### config.mk
export PLATFORM = asap7
export DESIGN_NAME = mux8_rr_arbiter
export DESIGN_NICKNAME = d
export VERILOG_FILES = /design/src/rtl/mux8_rr_arbiter_pkg.sv /design/src/rtl/mux8_sel.sv /design/src/rtl/mux8_rr_arbiter.sv
export SDC_FILE = /design/constraint.sdc
export NUM_CORES = 1
export LEC_CHECK = 0
export ABC_AREA = 0
export ABC_CLOCK_PERIOD_IN_PS = 501
export BUFFER_PORTS_ARGS = -buffer_cell BUFx2_ASAP7_75t_R
export CAP_MARGIN = 20
export CORE_MARGIN = 1
export CORE_UTILIZATION = 40
export CORNER = TC
export CTS_CLUSTER_DIAMETER = 20
export CTS_CLUSTER_SIZE = 28
export DETAILED_ROUTE_END_ITERATION = 6
export PLACE_DENSITY_LB_ADDON = 0.2
export RECOVER_POWER = 50
export SLEW_MARGIN = 25
export SYNTH_ARGS = -nofsm -noshare
export SYNTH_HDL_FRONTEND = slang
export SYNTH_SLANG_ARGS = --single-unit
export TNS_END_PERCENT = 5
### constraint.sdc
# times in ps, capacitances in fF
create_clock -name CLK -period 501 [get_ports CLK]
set_input_delay 50.1 -clock CLK [delete_from_list [all_inputs] [get_ports CLK]]
set_output_delay 50.1 -clock CLK [all_outputs]
set_load 2 [all_outputs]
### src/rtl/mux8_rr_arbiter_pkg.sv
// Shared types, sizes and the round-robin search helper for the 8-way arbiter.
package mux8_rr_arbiter_pkg;

    localparam int NUM_REQ = 8;
    localparam int SEL_W   = 3;
    localparam int CNT_W   = 4;

    localparam logic [CNT_W-1:0] CNT_MAX = 4'd15;

    typedef enum logic {
        IDLE  = 1'b0,
        GRANT = 1'b1
    } state_e;

    typedef struct packed {
        logic             found;
        logic [SEL_W-1:0] idx;
    } pick_t;

    // Rotate the request vector so 'start' lands at bit 0, then take the
    // lowest set bit; the winner index is mapped back by adding 'start'.
    function automatic pick_t rr_pick(input logic [NUM_REQ-1:0] req,
                                      input logic [SEL_W-1:0]   start);
        logic [2*NUM_REQ-1:0] dbl;
        logic [NUM_REQ-1:0]   rot;
        pick_t                p;
        dbl     = {req, req};
        rot     = dbl[start +: NUM_REQ];
        p.found = 1'b0;
        p.idx   = '0;
        for (int i = NUM_REQ - 1; i >= 0; i--) begin
            if (rot[i]) begin
                p.found = 1'b1;
                p.idx   = start + SEL_W'(i);
            end
        end
        return p;
    endfunction

    function automatic logic [NUM_REQ-1:0] onehot(input logic [SEL_W-1:0] idx);
        return NUM_REQ'(1) << idx;
    endfunction

endpackage

### src/rtl/mux8_sel.sv
// Output data mux: forwards the current owner's data bit, forced low with no owner.
module mux8_sel
    import mux8_rr_arbiter_pkg::*;
(
    input  logic [NUM_REQ-1:0] DATA_IN,
    input  logic [SEL_W-1:0]   SEL,
    input  logic               VALID,
    output logic               Z
);

    assign Z = VALID & DATA_IN[SEL];

endmodule

### src/rtl/mux8_rr_arbiter.sv
// 8-requester round-robin arbiter with bounded hold time and a gated data mux.
module mux8_rr_arbiter
    import mux8_rr_arbiter_pkg::*;
#(
    parameter int HOLD_LIMIT = 4
) (
    input  logic               CLK,
    input  logic               RST,
    input  logic [NUM_REQ-1:0] REQ,
    input  logic [NUM_REQ-1:0] DATA_IN,
    output logic [SEL_W-1:0]   SEL,
    output logic [NUM_REQ-1:0] GNT,
    output logic               VALID,
    output logic               Z
);

    state_e               state_q, state_d;
    logic [SEL_W-1:0]     sel_q,   sel_d;
    logic [NUM_REQ-1:0]   gnt_q,   gnt_d;
    logic                 valid_q, valid_d;
    logic [SEL_W-1:0]     ptr_q,   ptr_d;
    logic [CNT_W-1:0]     cnt_q,   cnt_d;

    logic [NUM_REQ-1:0]   others;
    logic [SEL_W-1:0]     sel_next;
    logic                 keep;
    pick_t                pick_idle;
    pick_t                pick_rel;

    localparam logic [CNT_W-1:0] HOLD_LIM = CNT_W'(HOLD_LIMIT);

    // The current owner is masked out so a releasing requester cannot win the
    // immediate regrant; the release search starts just past the owner.
    assign others    = REQ & ~gnt_q;
    assign sel_next  = sel_q + SEL_W'(1);
    assign keep      = REQ[sel_q] && ((cnt_q < HOLD_LIM) || (others == '0));
    assign pick_idle = rr_pick(REQ, ptr_q);
    assign pick_rel  = rr_pick(others, sel_next);

    // Next-state and next-output decision for the IDLE/GRANT controller.
    always_comb begin
        state_d = state_q;
        sel_d   = sel_q;
        gnt_d   = gnt_q;
        valid_d = valid_q;
        ptr_d   = ptr_q;
        cnt_d   = cnt_q;
        case (state_q)
            IDLE: begin
                if (pick_idle.found) begin
                    sel_d   = pick_idle.idx;
                    gnt_d   = onehot(pick_idle.idx);
                    valid_d = 1'b1;
                    cnt_d   = CNT_W'(1);
                    state_d = GRANT;
                end else begin
                    gnt_d   = '0;
                    valid_d = 1'b0;
                end
            end
            GRANT: begin
                if (keep) begin
                    cnt_d = (cnt_q == CNT_MAX) ? cnt_q : cnt_q + CNT_W'(1);
                end else begin
                    ptr_d = sel_next;
                    if (pick_rel.found) begin
                        sel_d   = pick_rel.idx;
                        gnt_d   = onehot(pick_rel.idx);
                        valid_d = 1'b1;
                        cnt_d   = CNT_W'(1);
                    end else begin
                        gnt_d   = '0;
                        valid_d = 1'b0;
                        cnt_d   = '0;
                        state_d = IDLE;
                    end
                end
            end
            default: begin
                gnt_d   = '0;
                valid_d = 1'b0;
                cnt_d   = '0;
                state_d = IDLE;
            end
        endcase
    end

    // State and registered outputs; reset wins over any pending transition.
    always_ff @(posedge CLK) begin
        if (RST) begin
            state_q <= IDLE;
            sel_q   <= '0;
            gnt_q   <= '0;
            valid_q <= 1'b0;
            ptr_q   <= '0;
            cnt_q   <= '0;
        end else begin
            state_q <= state_d;
            sel_q   <= sel_d;
            gnt_q   <= gnt_d;
            valid_q <= valid_d;
            ptr_q   <= ptr_d;
            cnt_q   <= cnt_d;
        end
    end

    assign SEL   = sel_q;
    assign GNT   = gnt_q;
    assign VALID = valid_q;

    mux8_sel u_sel (
        .DATA_IN (DATA_IN),
        .SEL     (sel_q),
        .VALID   (valid_q),
        .Z       (Z)
    );

endmodule

==> key figures, run 1 <==
Setup path
  • Worst EP required: 544 ps
  • CP Max Fanout: 18
  • Critical path's slowest cell: DFFHQNx1
  • CP endpoint kind: flop
  • Crit path cell chain: BUFx2, AND2x2, AO32x1, OR4x1, NAND2x1, OA211x2, AOI211x1, AOI22x1, AND5x1, AO211x2
  • WS Path Type: reg -> reg
  • Worst reg2reg setup slack: 33 ps
  • Worst r2r src: SEL[1]$_SDFFE_PP0P_
  • Startpoint types: flop
  • Reg2Reg Depth: 10
  • Worst R2R End: GNT[7]$_SDFFE_PP0P_
  • Crit path buffers/inverters: 1
  • CP top delay family: simple AND/OR/NAND/NOR gates
  • Slowest stage delay, CP: 69 ps
  • Worst path arrival time: 511 ps

Worst hold path
  • Hold endpoint: cnt_q[1]$_SDFFE_PP0P_
  • Worst hold stages: 2
  • Min-delay src: RST
  • Hold Crit Class: in -> reg

Clock network
  • Cts hold-fix bufs: 0
  • Post-CTS sizing: 0
  • Setup Fix Bufs, Post-CTS: 0
  • CTS Sinks: 20
  • Worst-skew pair later-pin latency: 54 ps
  • Cts bufs inserted: 3
  • H-tree levels: 1
  • Root Buffer: BUFx4
  • CTS tree: built
  • Max clock buf depth: 2
  • Worst-path clk slew: 25 ps

STA
  • RSZ-0062 raised after global routing: no
  • Final setup vio count: 0
  • Fin crit period: 468 ps
  • F_max: 2.14 GHz
  • Rel. slew slack: 63.9%
  • Worst-margin pin slew: 116 ps
  • Final Hold Viols: 0
  • Final worst slack: 33.3 ps
  • Min Hold Slack: 15.9 ps
  • Worst clock skew: 3.26 ps
  • Final period util: 93.3%
  • TNS Setup: 0 ps
  • Max-slew violations: 0

Logic synthesis
  • FF+latch count, synth: 20
  • Most used DFF post-synth: DFFHQNx1
  • Post-Syn Nets: 467
  • Post-Syn Instances: 449
  • Sequential element share of the synthesized area: 11.2%
  • Synth cell count leaders: NAND2x1 (42), OA211x2 (39), INVx1 (30), OR3x1 (29), BUFx2 (28)
  • Synth warnings: 1
  • Top cells by area, synth: DFFHQNx1 (11%), OA211x2 (8.7%), NAND2x1 (7.1%), OR3x1 (4.9%), OA31x2 (4.6%)
  • Most common cell in the synthesized netlist: NAND2x1
  • Syn_area_per_cell: 0.116 um2
  • Count of cell types in the netlist: 40
  • Post-Syn Area: 52.1 um2
  • Area leader, netlist: DFFHQNx1
  • Synth top area share: 11.2%
  • Post-synth ARST share: 0%

Finish
  • Area delta synth->final: 6.16%
  • Fin util: 44.0%
  • Share of layout cells above drive strength 1: 39.3%
  • N_diodes: 0
  • FILL cells: 680
  • FF/Latch Area: 5.83 um2
  • Final Cell Area: 55.3 um2
  • Area of the multi-input gates: 42.0 um2
  • Total Nets Final: 479
  • Fin cells: 542

Placed design
  • DP Area: 55.0 um2
  • Setup WS pre-CTS: 49.0 ps
  • DP Wirelength: 1050 um
  • Routability cong.: 0.568
  • Dpl cells: 538
  • Port buffer count: 30

Routing
  • # DRC: 0
  • Drt wl/cell: 2.47 um
  • Number of DRC markers in iteration 0: 125
  • Wl on M2: 541 um
  • Detailed Route WL: 1340 um
  • DR vias: 4480
  • Routed Antenna Nets: 0
  • WL M3: 664 um
  • DR vias/cell: 8.27
  • Drt pass-1 iters: 4
  • Wire length on M4: 125 um

Global routing
  • Overflow after GRT: 0
  • First-pass GRT wire length: 2090 um
  • Vias in the first global route: 3911
  • Pin count of the biggest net entering global routing: 40
  • Overall Global Routing Usage: 8.98%

Floorplanning
  • Area of the die: 180 um2
  • Initial Util: 41.5%
  • Chip width: 13.4 um
  • Row count: 41
  • Die Y: 13.4 um
  • Ports: 31
  • Core footprint: 126 um2

Power
  • Sw frac: 52.5%
  • Pwr Total: 1.01 mW
  • Clock share of power: 2.8%
  • Worst vdd ir: 0.00358 V
  • Pwr dens: 18300 nW/um2
  • Sequential power share: 9.4%
  • Comb power frac: 87.9%
  • Leak: 41.5 nW
  • Net Sw Power: 0.533 mW
  • Internal: 0.481 mW

Run status
  • Status: finished, final reports clean

Job
  • Max-cap violations: 0
==> placed cells by master (no fill, tap or decap), types with 5 or more instances in the layout <==
cell type and n:
NAND2x1 42, OA211x2 39, BUFx2 34, INVx1 31, OR3x1 29, AND2x2 25
AO21x1 25, OA21x2 21, DFFHQNx1 20, AND3x1 19, AND4x1 16, OAI21x1 16
OR4x1 14, OR2x2 12, OA31x2 11, AOI21x1 10, AO31x2 9, AOI211x1 9
AO221x1 8, NOR2x1 8, NAND3x1 6, AO22x1 6, BUFx3 6, XNOR2x2 5
NOR3x1 5, AO211x2 5
==> metal layers <==
layer  share of wire (%)  GRT usage [%]
M2                    40           22.4
M3                    50           18.3
M4                   9.3           1.98
M5                  0.67          0.582
M6                     0              0
M7                     0              0
==> cell families (layout without fill, tap and decap cells) <==
group | after synthesis | count (layout) | synth area share, %
DFF | 20 | 20 | 11.2
AOI/OAI and AO/OA | 174 | 174 | 45.0
buffers and inverters | 66 | 77 | 8.09
and+or+nand+nor | 181 | 181 | 33.2
xor gates and xnor gates | 8 | 8 | 2.49
==> registers in the layout, indices dropped and copies added (netlist names) <==
signal / cells
GNT: 8
SEL: 3
VALID: 1
cnt_q: 4
ptr_q: 3
state_q: 1
==> worst reg2reg max path, delay by kind of cell (launching register included) <==
| kind | cells | stage delay [ps] |
|---|---|---|
| buffers and inverters | 1 | 51 |
| AOI/OAI and AO/OA | 5 | 156 |
| DFF | 1 | 69 |
| and+or+nand+nor | 4 | 182 |
==> power by group through the flow <==
stage                     clock network, mW  logic, mW  registers, mW
after floorplan                           0      0.801         0.0888
after global placement                    0      0.882         0.0977
after detailed placement                  0      0.886         0.0972
after CTS                            0.0279      0.888         0.0953
after global routing                 0.0296      0.929         0.0959
final                                0.0280      0.891         0.0949
==> worst max-delay path by stage <==
stage	slack [ps]	to	cells past startpoint	from
after global placement	55	GNT[7]$_SDFFE_PP0P_	10	SEL[0]$_SDFFE_PP0P_
after global routing	25	cnt_q[2]$_SDFFE_PP0P_	11	SEL[1]$_SDFFE_PP0P_
after detailed placement	49	GNT[7]$_SDFFE_PP0P_	10	SEL[1]$_SDFFE_PP0P_
final	33	GNT[7]$_SDFFE_PP0P_	10	SEL[1]$_SDFFE_PP0P_
after floorplan	90	GNT[7]$_SDFFE_PP0P_	11	SEL[0]$_SDFFE_PP0P_
after CTS	52	GNT[7]$_SDFFE_PP0P_	10	SEL[0]$_SDFFE_PP0P_
==> final cells by class <==
type | count | area share [%]
inverters | 31 | 2.45
well taps | 82 | 4.33
clock buffers | 3 | 0.554
clock inverters | 1 | 0.132
flip-flops and latches | 20 | 10.6
multi-input cells | 363 | 76.0
repair buffers | 42 | 5.96
Note: power is estimated with default switching activity, not from simulation.
==> run 2: changes to the inputs <==
--- a/config.mk
+++ b/config.mk
@@ -9,6 +9,8 @@
 export ABC_CLOCK_PERIOD_IN_PS = 501
 export BUFFER_PORTS_ARGS = -buffer_cell BUFx2_ASAP7_75t_R
 export CAP_MARGIN = 20
+export CELL_PAD_IN_SITES_DETAIL_PLACEMENT = 0
+export CELL_PAD_IN_SITES_GLOBAL_PLACEMENT = 1
 export CORE_MARGIN = 1
 export CORE_UTILIZATION = 40
 export CORNER = TC
==> key figures, run 2 (same netlist as run 1, synthesis figures left out) <==
Global routing
  • Gr busiest metal: M2
  • Vias in the first global route: 3897 (-0.36%)
  • Overflow after GRT: 0 (unchanged)
  • M2 Use GR: 22.9% (+0.44 points)
  • First-pass GRT wire length: 2040 um (-2.1%)
  • GR Layer Usage M4: 1.58% (-0.40 points)
  • Overall Global Routing Usage: 8.81% (-0.17 points)
  • Pin count of the biggest net entering global routing: 34 (-15%)
  • M3 Use GR: 17.6% (-0.75 points)

Setup path
  • CP endpoint kind: flop
  • WS Path Type: reg -> reg
  • CP Max Fanout: 33 (+15)
  • Worst EP required: 541 ps (-3 ps)
  • Startpoint types: flop
  • Worst path arrival time: 501 ps (-10 ps)

Worst hold path
  • Hold Crit Class: in -> reg

Finish
  • FF/Latch Area: 5.83 um2 (unchanged)
  • N_diodes: 0 (unchanged)
  • Area delta synth->final: 6.50%
  • Total Nets Final: 481 (+0.42%)
  • FILL cells: 681 (+0.15%)
  • Most common cell after layout, fill and taps aside: NAND2x1
  • Max reg flops: 8 (unchanged)
  • Share of layout cells above drive strength 1: 39.6% (+0.26 points)
  • Area of the multi-input gates: 42.0 um2 (unchanged)
  • Most frequent cells in the layout: NAND2x1 (42), OA211x2 (39), BUFx2 (33)

STA
  • F_max: 2.17 GHz (+1.6%)
  • Max-slew violations: 0 (unchanged)
  • Worst-margin pin slew: 116 ps (+0.856 ps)
  • Final setup vio count: 0 (unchanged)
  • Rel. slew slack: 63.6% (-0.27 points)
  • Final worst slack: 40.7 ps (+7.37 ps)
  • TNS Setup: 0 ps (unchanged)
  • Worst clock skew: 2.64 ps (-0.619 ps)
  • Fin crit period: 460 ps (-7.37 ps)
  • Final period util: 91.9% (-1.5 points)
  • Final Hold Viols: 0 (unchanged)
  • RSZ-0062 raised after global routing: no

Power
  • Leak: 41.8 nW (+0.58%)
  • Worst vdd ir: 0.00353 V (-1.4%)
  • Pwr dens: 18300 nW/um2 (-0.21%)

Run status
  • Status: finished, final reports clean

Routing
  • Detailed Route WL: 1330 um (-0.97%)
  • DR vias: 4469 (-0.25%)
  • DR vias/cell: 8.22 (-0.61%)
  • Drt wl/cell: 2.44 um (-1.3%)
  • Routed Antenna Nets: 0 (unchanged)
  • # DRC: 0 (unchanged)
  • Drt pass-1 iters: 4 (unchanged)
  • Number of DRC markers in iteration 0: 105 (-16%)

Placed design
  • Setup WS pre-CTS: 48.8 ps (-0.238 ps)
  • Port buffer count: 30 (unchanged)
  • Routability cong.: 0.600 (+5.7%)
  • DP Wirelength: 1060 um (+1.1%)

Floorplanning
  • Chip width: 13.4 um (unchanged)
  • Row count: 41 (unchanged)
  • Core footprint: 126 um2 (unchanged)
  • Ports: 31 (unchanged)
  • Area of the die: 180 um2 (unchanged)
  • Die Y: 13.4 um (unchanged)
  • Initial Util: 41.5% (unchanged)

Clock network
  • Worst-path clk slew: 23 ps (-2 ps)
  • Root Buffer: BUFx4
  • H-tree levels: 1 (unchanged)
  • Post-CTS sizing: 0 (unchanged)
  • Setup Fix Bufs, Post-CTS: 0 (unchanged)
  • CTS Sinks: 20 (unchanged)
  • CTS tree: built
  • Cts hold-fix bufs: 0 (unchanged)
  • Worst-skew pair later-pin latency: 52 ps (-2 ps)
  • Cts bufs inserted: 3 (unchanged)
  • Max clock buf depth: 2 (unchanged)

Job
  • Max-cap violations: 0 (unchanged)
## run 2: path summary, 6_finish.rpt
kind | start | to | slack (ps) | cells after the start
worst max-delay path | SEL[0]$_SDFFE_PP0P_ | cnt_q[2]$_SDFFE_PP0P_ | 41 | 11
worst min-delay path | RST | cnt_q[2]$_SDFFE_PP0P_ | 19 | 2
worst max register to register | SEL[0]$_SDFFE_PP0P_ | cnt_q[2]$_SDFFE_PP0P_ | 41 | 11
worst min register to register | VALID$_SDFFE_PP0P_ | VALID$_SDFFE_PP0P_ | 54 | 1
## run 2: metal layers
metal / part of all wire, % / wire length, um
M3: 48 / 636
M6: 0 / 0
M7: 0 / 0
M2: 44 / 587
M4: 7.2 / 96
M5: 0.60 / 8
## run 2: cell type report
| type | count | share of cell area, % |
|---|---|---|
| multi-input cells | 363 | 75.8 |
| clock buffers | 4 | 0.763 |
| repair buffers | 44 | 6.18 |
| well taps | 82 | 4.31 |
| flip-flops and latches | 20 | 10.5 |
| inverters | 31 | 2.45 |
## run 2: worst max-delay path, cell delays in order (launching register included)
cell	delay (ps)
DFFHQNx1	73
BUFx6f	40
AND2x2	36
AO32x1	37
OR4x1	52
AOI22x1	30
AO32x1	40
BUFx2	32
AND2x2	43
OAI21x1	18
AO21x1	25
AOI21x1	12
## run 2: through the flow
step / util [%] / area, um2 / power (mW) / instances / hold slack (ps)
2_1_floorplan: - / 52.1 / 0.890 / 449 / 51.8
3_3_place_gp: 43.9 / 55.1 / 0.982 / 540 / 55.0
3_5_place_dp: 43.9 / 55.1 / 0.983 / 540 / 54.4
4_1_cts: 44.2 / 55.5 / 1.01 / 544 / 18.9
5_1_grt: 44.2 / 55.4 / 1.06 / 544 / 19.9
6_report: 44.2 / 55.4 / 1.01 / 544 / 18.5
## run 2: power by group
group | total [mW] | internal (mW) | switching, mW
Clock | 0.0292 | 0.0145 | 0.0147
Combinational | 0.891 | 0.397 | 0.494
Sequential | 0.0948 | 0.0744 | 0.0204
Total | 1.01 | 0.486 | 0.529
==> run 3: changes to the inputs <==
--- a/config.mk
+++ b/config.mk
@@ -5,7 +5,7 @@
 export SDC_FILE = /design/constraint.sdc
 export NUM_CORES = 1
 export LEC_CHECK = 0
-export ABC_AREA = 0
+export ABC_AREA = 1
 export ABC_CLOCK_PERIOD_IN_PS = 501
 export BUFFER_PORTS_ARGS = -buffer_cell BUFx2_ASAP7_75t_R
 export CAP_MARGIN = 20
@@ -17,7 +17,7 @@
 export CTS_CLUSTER_DIAMETER = 20
 export CTS_CLUSTER_SIZE = 28
 export DETAILED_ROUTE_END_ITERATION = 6
-export PLACE_DENSITY_LB_ADDON = 0.2
+export PLACE_DENSITY = 0.74
 export RECOVER_POWER = 50
 export SLEW_MARGIN = 25
 export SYNTH_ARGS = -nofsm -noshare
==> key figures, run 3 <==
Run status
  • Status: finished, final reports clean

STA
  • Max-slew violations: 0 (unchanged)
  • F_max: 2.13 GHz (-2.0%)
  • Fin crit period: 470 ps (+9.58 ps)
  • Rel. slew slack: 53.9% (-9.7 points)
  • Worst clock skew: 3.14 ps (+0.501 ps)
  • Worst-margin pin slew: 147 ps (+31.0 ps)
  • Final period util: 93.8% (+1.9 points)
  • Final setup vio count: 0 (unchanged)
  • TNS Setup: 0 ps (unchanged)
  • Final Hold Viols: 0 (unchanged)
  • RSZ-0062 raised after global routing: no

Finish
  • Max reg flops: 8 (unchanged)
  • Area delta synth->final: 4.03%
  • Most frequent cells in the layout: AOI21x1 (119), NAND2x1 (84), INVx1 (77)
  • Share of layout cells above drive strength 1: 18.0% (-22 points)
  • Total Nets Final: 590 (+23%)
  • Most common cell after layout, fill and taps aside: AOI21x1
  • Fin util: 42.7% (-1.5 points)
  • N_diodes: 0 (unchanged)

Routing
  • Drt pass-1 iters: 3 (-1)
  • Number of DRC markers in iteration 0: 50 (-52%)
  • Detailed Route WL: 1300 um (-2.3%)
  • Routed Antenna Nets: 0 (unchanged)
  • DR vias: 4527 (+1.3%)
  • DR vias/cell: 6.87 (-16%)
  • # DRC: 0 (unchanged)
  • Drt wl/cell: 1.97 um (-19%)

Logic synthesis
  • Adder-cell share of the synthesized area: 0% (unchanged)
  • Most used DFF post-synth: DFFHQNx1
  • Count of cell types in the netlist: 32 (-20%)
  • FF+latch count, synth: 20 (unchanged)
  • Area leader, netlist: AOI21x1
  • Synth top area share: 23.7% (+12 points)
  • Largest family of logic cells by synthesized area: compound AO/OA/AOI/OAI gates
  • Most common cell in the synthesized netlist: AOI21x1
  • Simple-gate area share of the yosys netlist: 30.1% (-3.1 points)
  • Post-synthesis compound-gate area fraction: 44.5% (-0.49 points)
  • Sequential element share of the synthesized area: 9.94% (-1.3 points)
  • Post-Syn Area: 58.7 um2 (+13%)
  • Post-Syn Instances: 562 (+25%)
  • Synth warnings: 1 (unchanged)
  • Top cells by area, synth: AOI21x1 (24%), NAND2x1 (13%), OAI21x1 (13%), DFFHQNx1 (9.9%), INVx1 (5.7%)
  • Xor and xnor fraction of the mapped netlist area: 1.91% (-0.58 points)
  • Post-synth ARST share: 0% (unchanged)
  • Syn_area_per_cell: 0.104 um2 (-10%)
  • Post-Syn Nets: 580 (+24%)
  • Synth cell count leaders: AOI21x1 (119), NAND2x1 (84), INVx1 (76), OAI21x1 (63), AO21x1 (34)

Setup path
  • Startpoint types: flop
  • Critical path's slowest cell: INVx1
  • Worst EP required: 544 ps (+2 ps)
  • Most used cell, CP: AOI21x1
  • Slowest stage delay, CP: 82 ps (+9 ps)
  • Crit path buffers/inverters: 3 (+1)
  • Reg2Reg Depth: 14 (+3)
  • Worst R2R End: SEL[1]$_SDFFE_PP0P_
  • CP top delay family: compound AO/OA/AOI/OAI gates
  • Worst path arrival time: 513 ps (+12 ps)
  • Worst r2r src: SEL[0]$_SDFFE_PP0P_
  • CP endpoint kind: flop
  • Crit path cell chain: INVx1, AOI21x1, INVx1, AOI21x1, OAI21x1, NAND2x2, NAND2x2, INVx4, NAND3x2, OAI21x1, NAND2x1, AOI21x1, AO21x1, AOI21x1
  • CP Max Fanout: 12 (-64%)
  • WS Path Type: reg -> reg
  • Worst reg2reg setup slack: 31 ps (-10 ps)
  • Crit path depth: 14 (+3)

Floorplanning
  • Row count: 44 (+7.3%)
  • Die Y: 14.1 um (+5.2%)
  • Core footprint: 143 um2 (+14%)
  • Initial Util: 41.0% (-0.47 points)
  • Chip width: 14.1 um (+5.2%)
  • Area of the die: 199 um2 (+11%)
  • Ports: 31 (unchanged)

Global routing
  • Vias in the first global route: 4415 (+13%)
  • First-pass GRT wire length: 2090 um (+2.6%)
  • Pin count of the biggest net entering global routing: 23 (-32%)
  • Overall Global Routing Usage: 8.08% (-0.73 points)
  • Overflow after GRT: 0 (unchanged)

Placed design
  • Port buffer count: 30 (unchanged)
  • Routability cong.: 0.570 (-5.0%)
  • DP Wirelength: 1080 um (+2.4%)

Clock network
  • CTS Sinks: 20 (unchanged)
  • Post-CTS sizing: 0 (unchanged)
  • Root Buffer: BUFx4
  • Setup Fix Bufs, Post-CTS: 0 (unchanged)
  • Cts hold-fix bufs: 0 (unchanged)
  • CTS tree: built
  • Worst-path clk slew: 25 ps (+3 ps)
  • Cts bufs inserted: 3 (unchanged)
  • Max clock buf depth: 2 (unchanged)
  • H-tree levels: 1 (unchanged)
  • Worst-skew pair later-pin latency: 53 ps (about the same)

Worst hold path
  • Min-delay src: RST
  • Hold Crit Class: in -> reg
  • Hold endpoint: cnt_q[2]$_SDFFE_PP0P_
  • Worst hold stages: 2 (unchanged)

Job
  • Max-cap violations: 0 (unchanged)
==> run 3: how the worst max path moves through the flow <==
stage	start	endpoint	slack, ps
after floorplan	SEL[0]$_SDFFE_PP0P_	cnt_q[3]$_SDFFE_PP0P_	114
after global placement	SEL[0]$_SDFFE_PP0P_	SEL[2]$_SDFFE_PP0P_	33
after detailed placement	SEL[0]$_SDFFE_PP0P_	SEL[1]$_SDFFE_PP0P_	27
after CTS	SEL[0]$_SDFFE_PP0P_	SEL[1]$_SDFFE_PP0P_	31
after global routing	SEL[0]$_SDFFE_PP0P_	SEL[1]$_SDFFE_PP0P_	9
final	SEL[0]$_SDFFE_PP0P_	SEL[1]$_SDFFE_PP0P_	31
==> run 3: kinds of logic (layout without fill, tap and decap cells) <==
family                 Yosys count  count (layout)
AO/OA/AOI/OAI                  234             234
XOR/XNOR                         7               7
flip-flops                      20              20
AND/OR/NAND/NOR                177             177
buffers and inverters          124             133
==> run 3: per-stage QoR <==
stage               instance area [um2]  hold slack (ps)  setup WS (ps)  cells
floorplan                          58.7             73.0            114    562
global placement                   60.7             74.8           33.2    655
detailed placement                 60.7             76.7           27.3    655
CTS                                61.0             32.8           30.9    659
global route                       61.0             33.5           9.25    659
finish                             61.0             30.1           31.1    659
==> run 3: per-layer routing <==
layer	vias up	GRT usage [%]	wire (um)	part of all wire [%]
M1	1858	-	-	-
M2	2487	19.1	530	41
M3	158	17.6	680	52
M4	24	0.769	67	5.2
M5	0	1.08	19	1.5
M6	0	0	0	0
M7	-	0	0	0
==> run 3: area by class of cell <==
cell class              instances  area [um2]
well taps                      88        2.57
inverters                      86        3.99
fillers                       794        82.0
clock inverters                 1      0.0729
flip-flops and latches         20        5.83
repair buffers                 43        3.37
clock buffers                   3       0.306
multi-input cells             418        44.9
Power of run 3 is not shown: default switching activity piles up to over one toggle a cycle in this logic, so the estimate is an artifact.
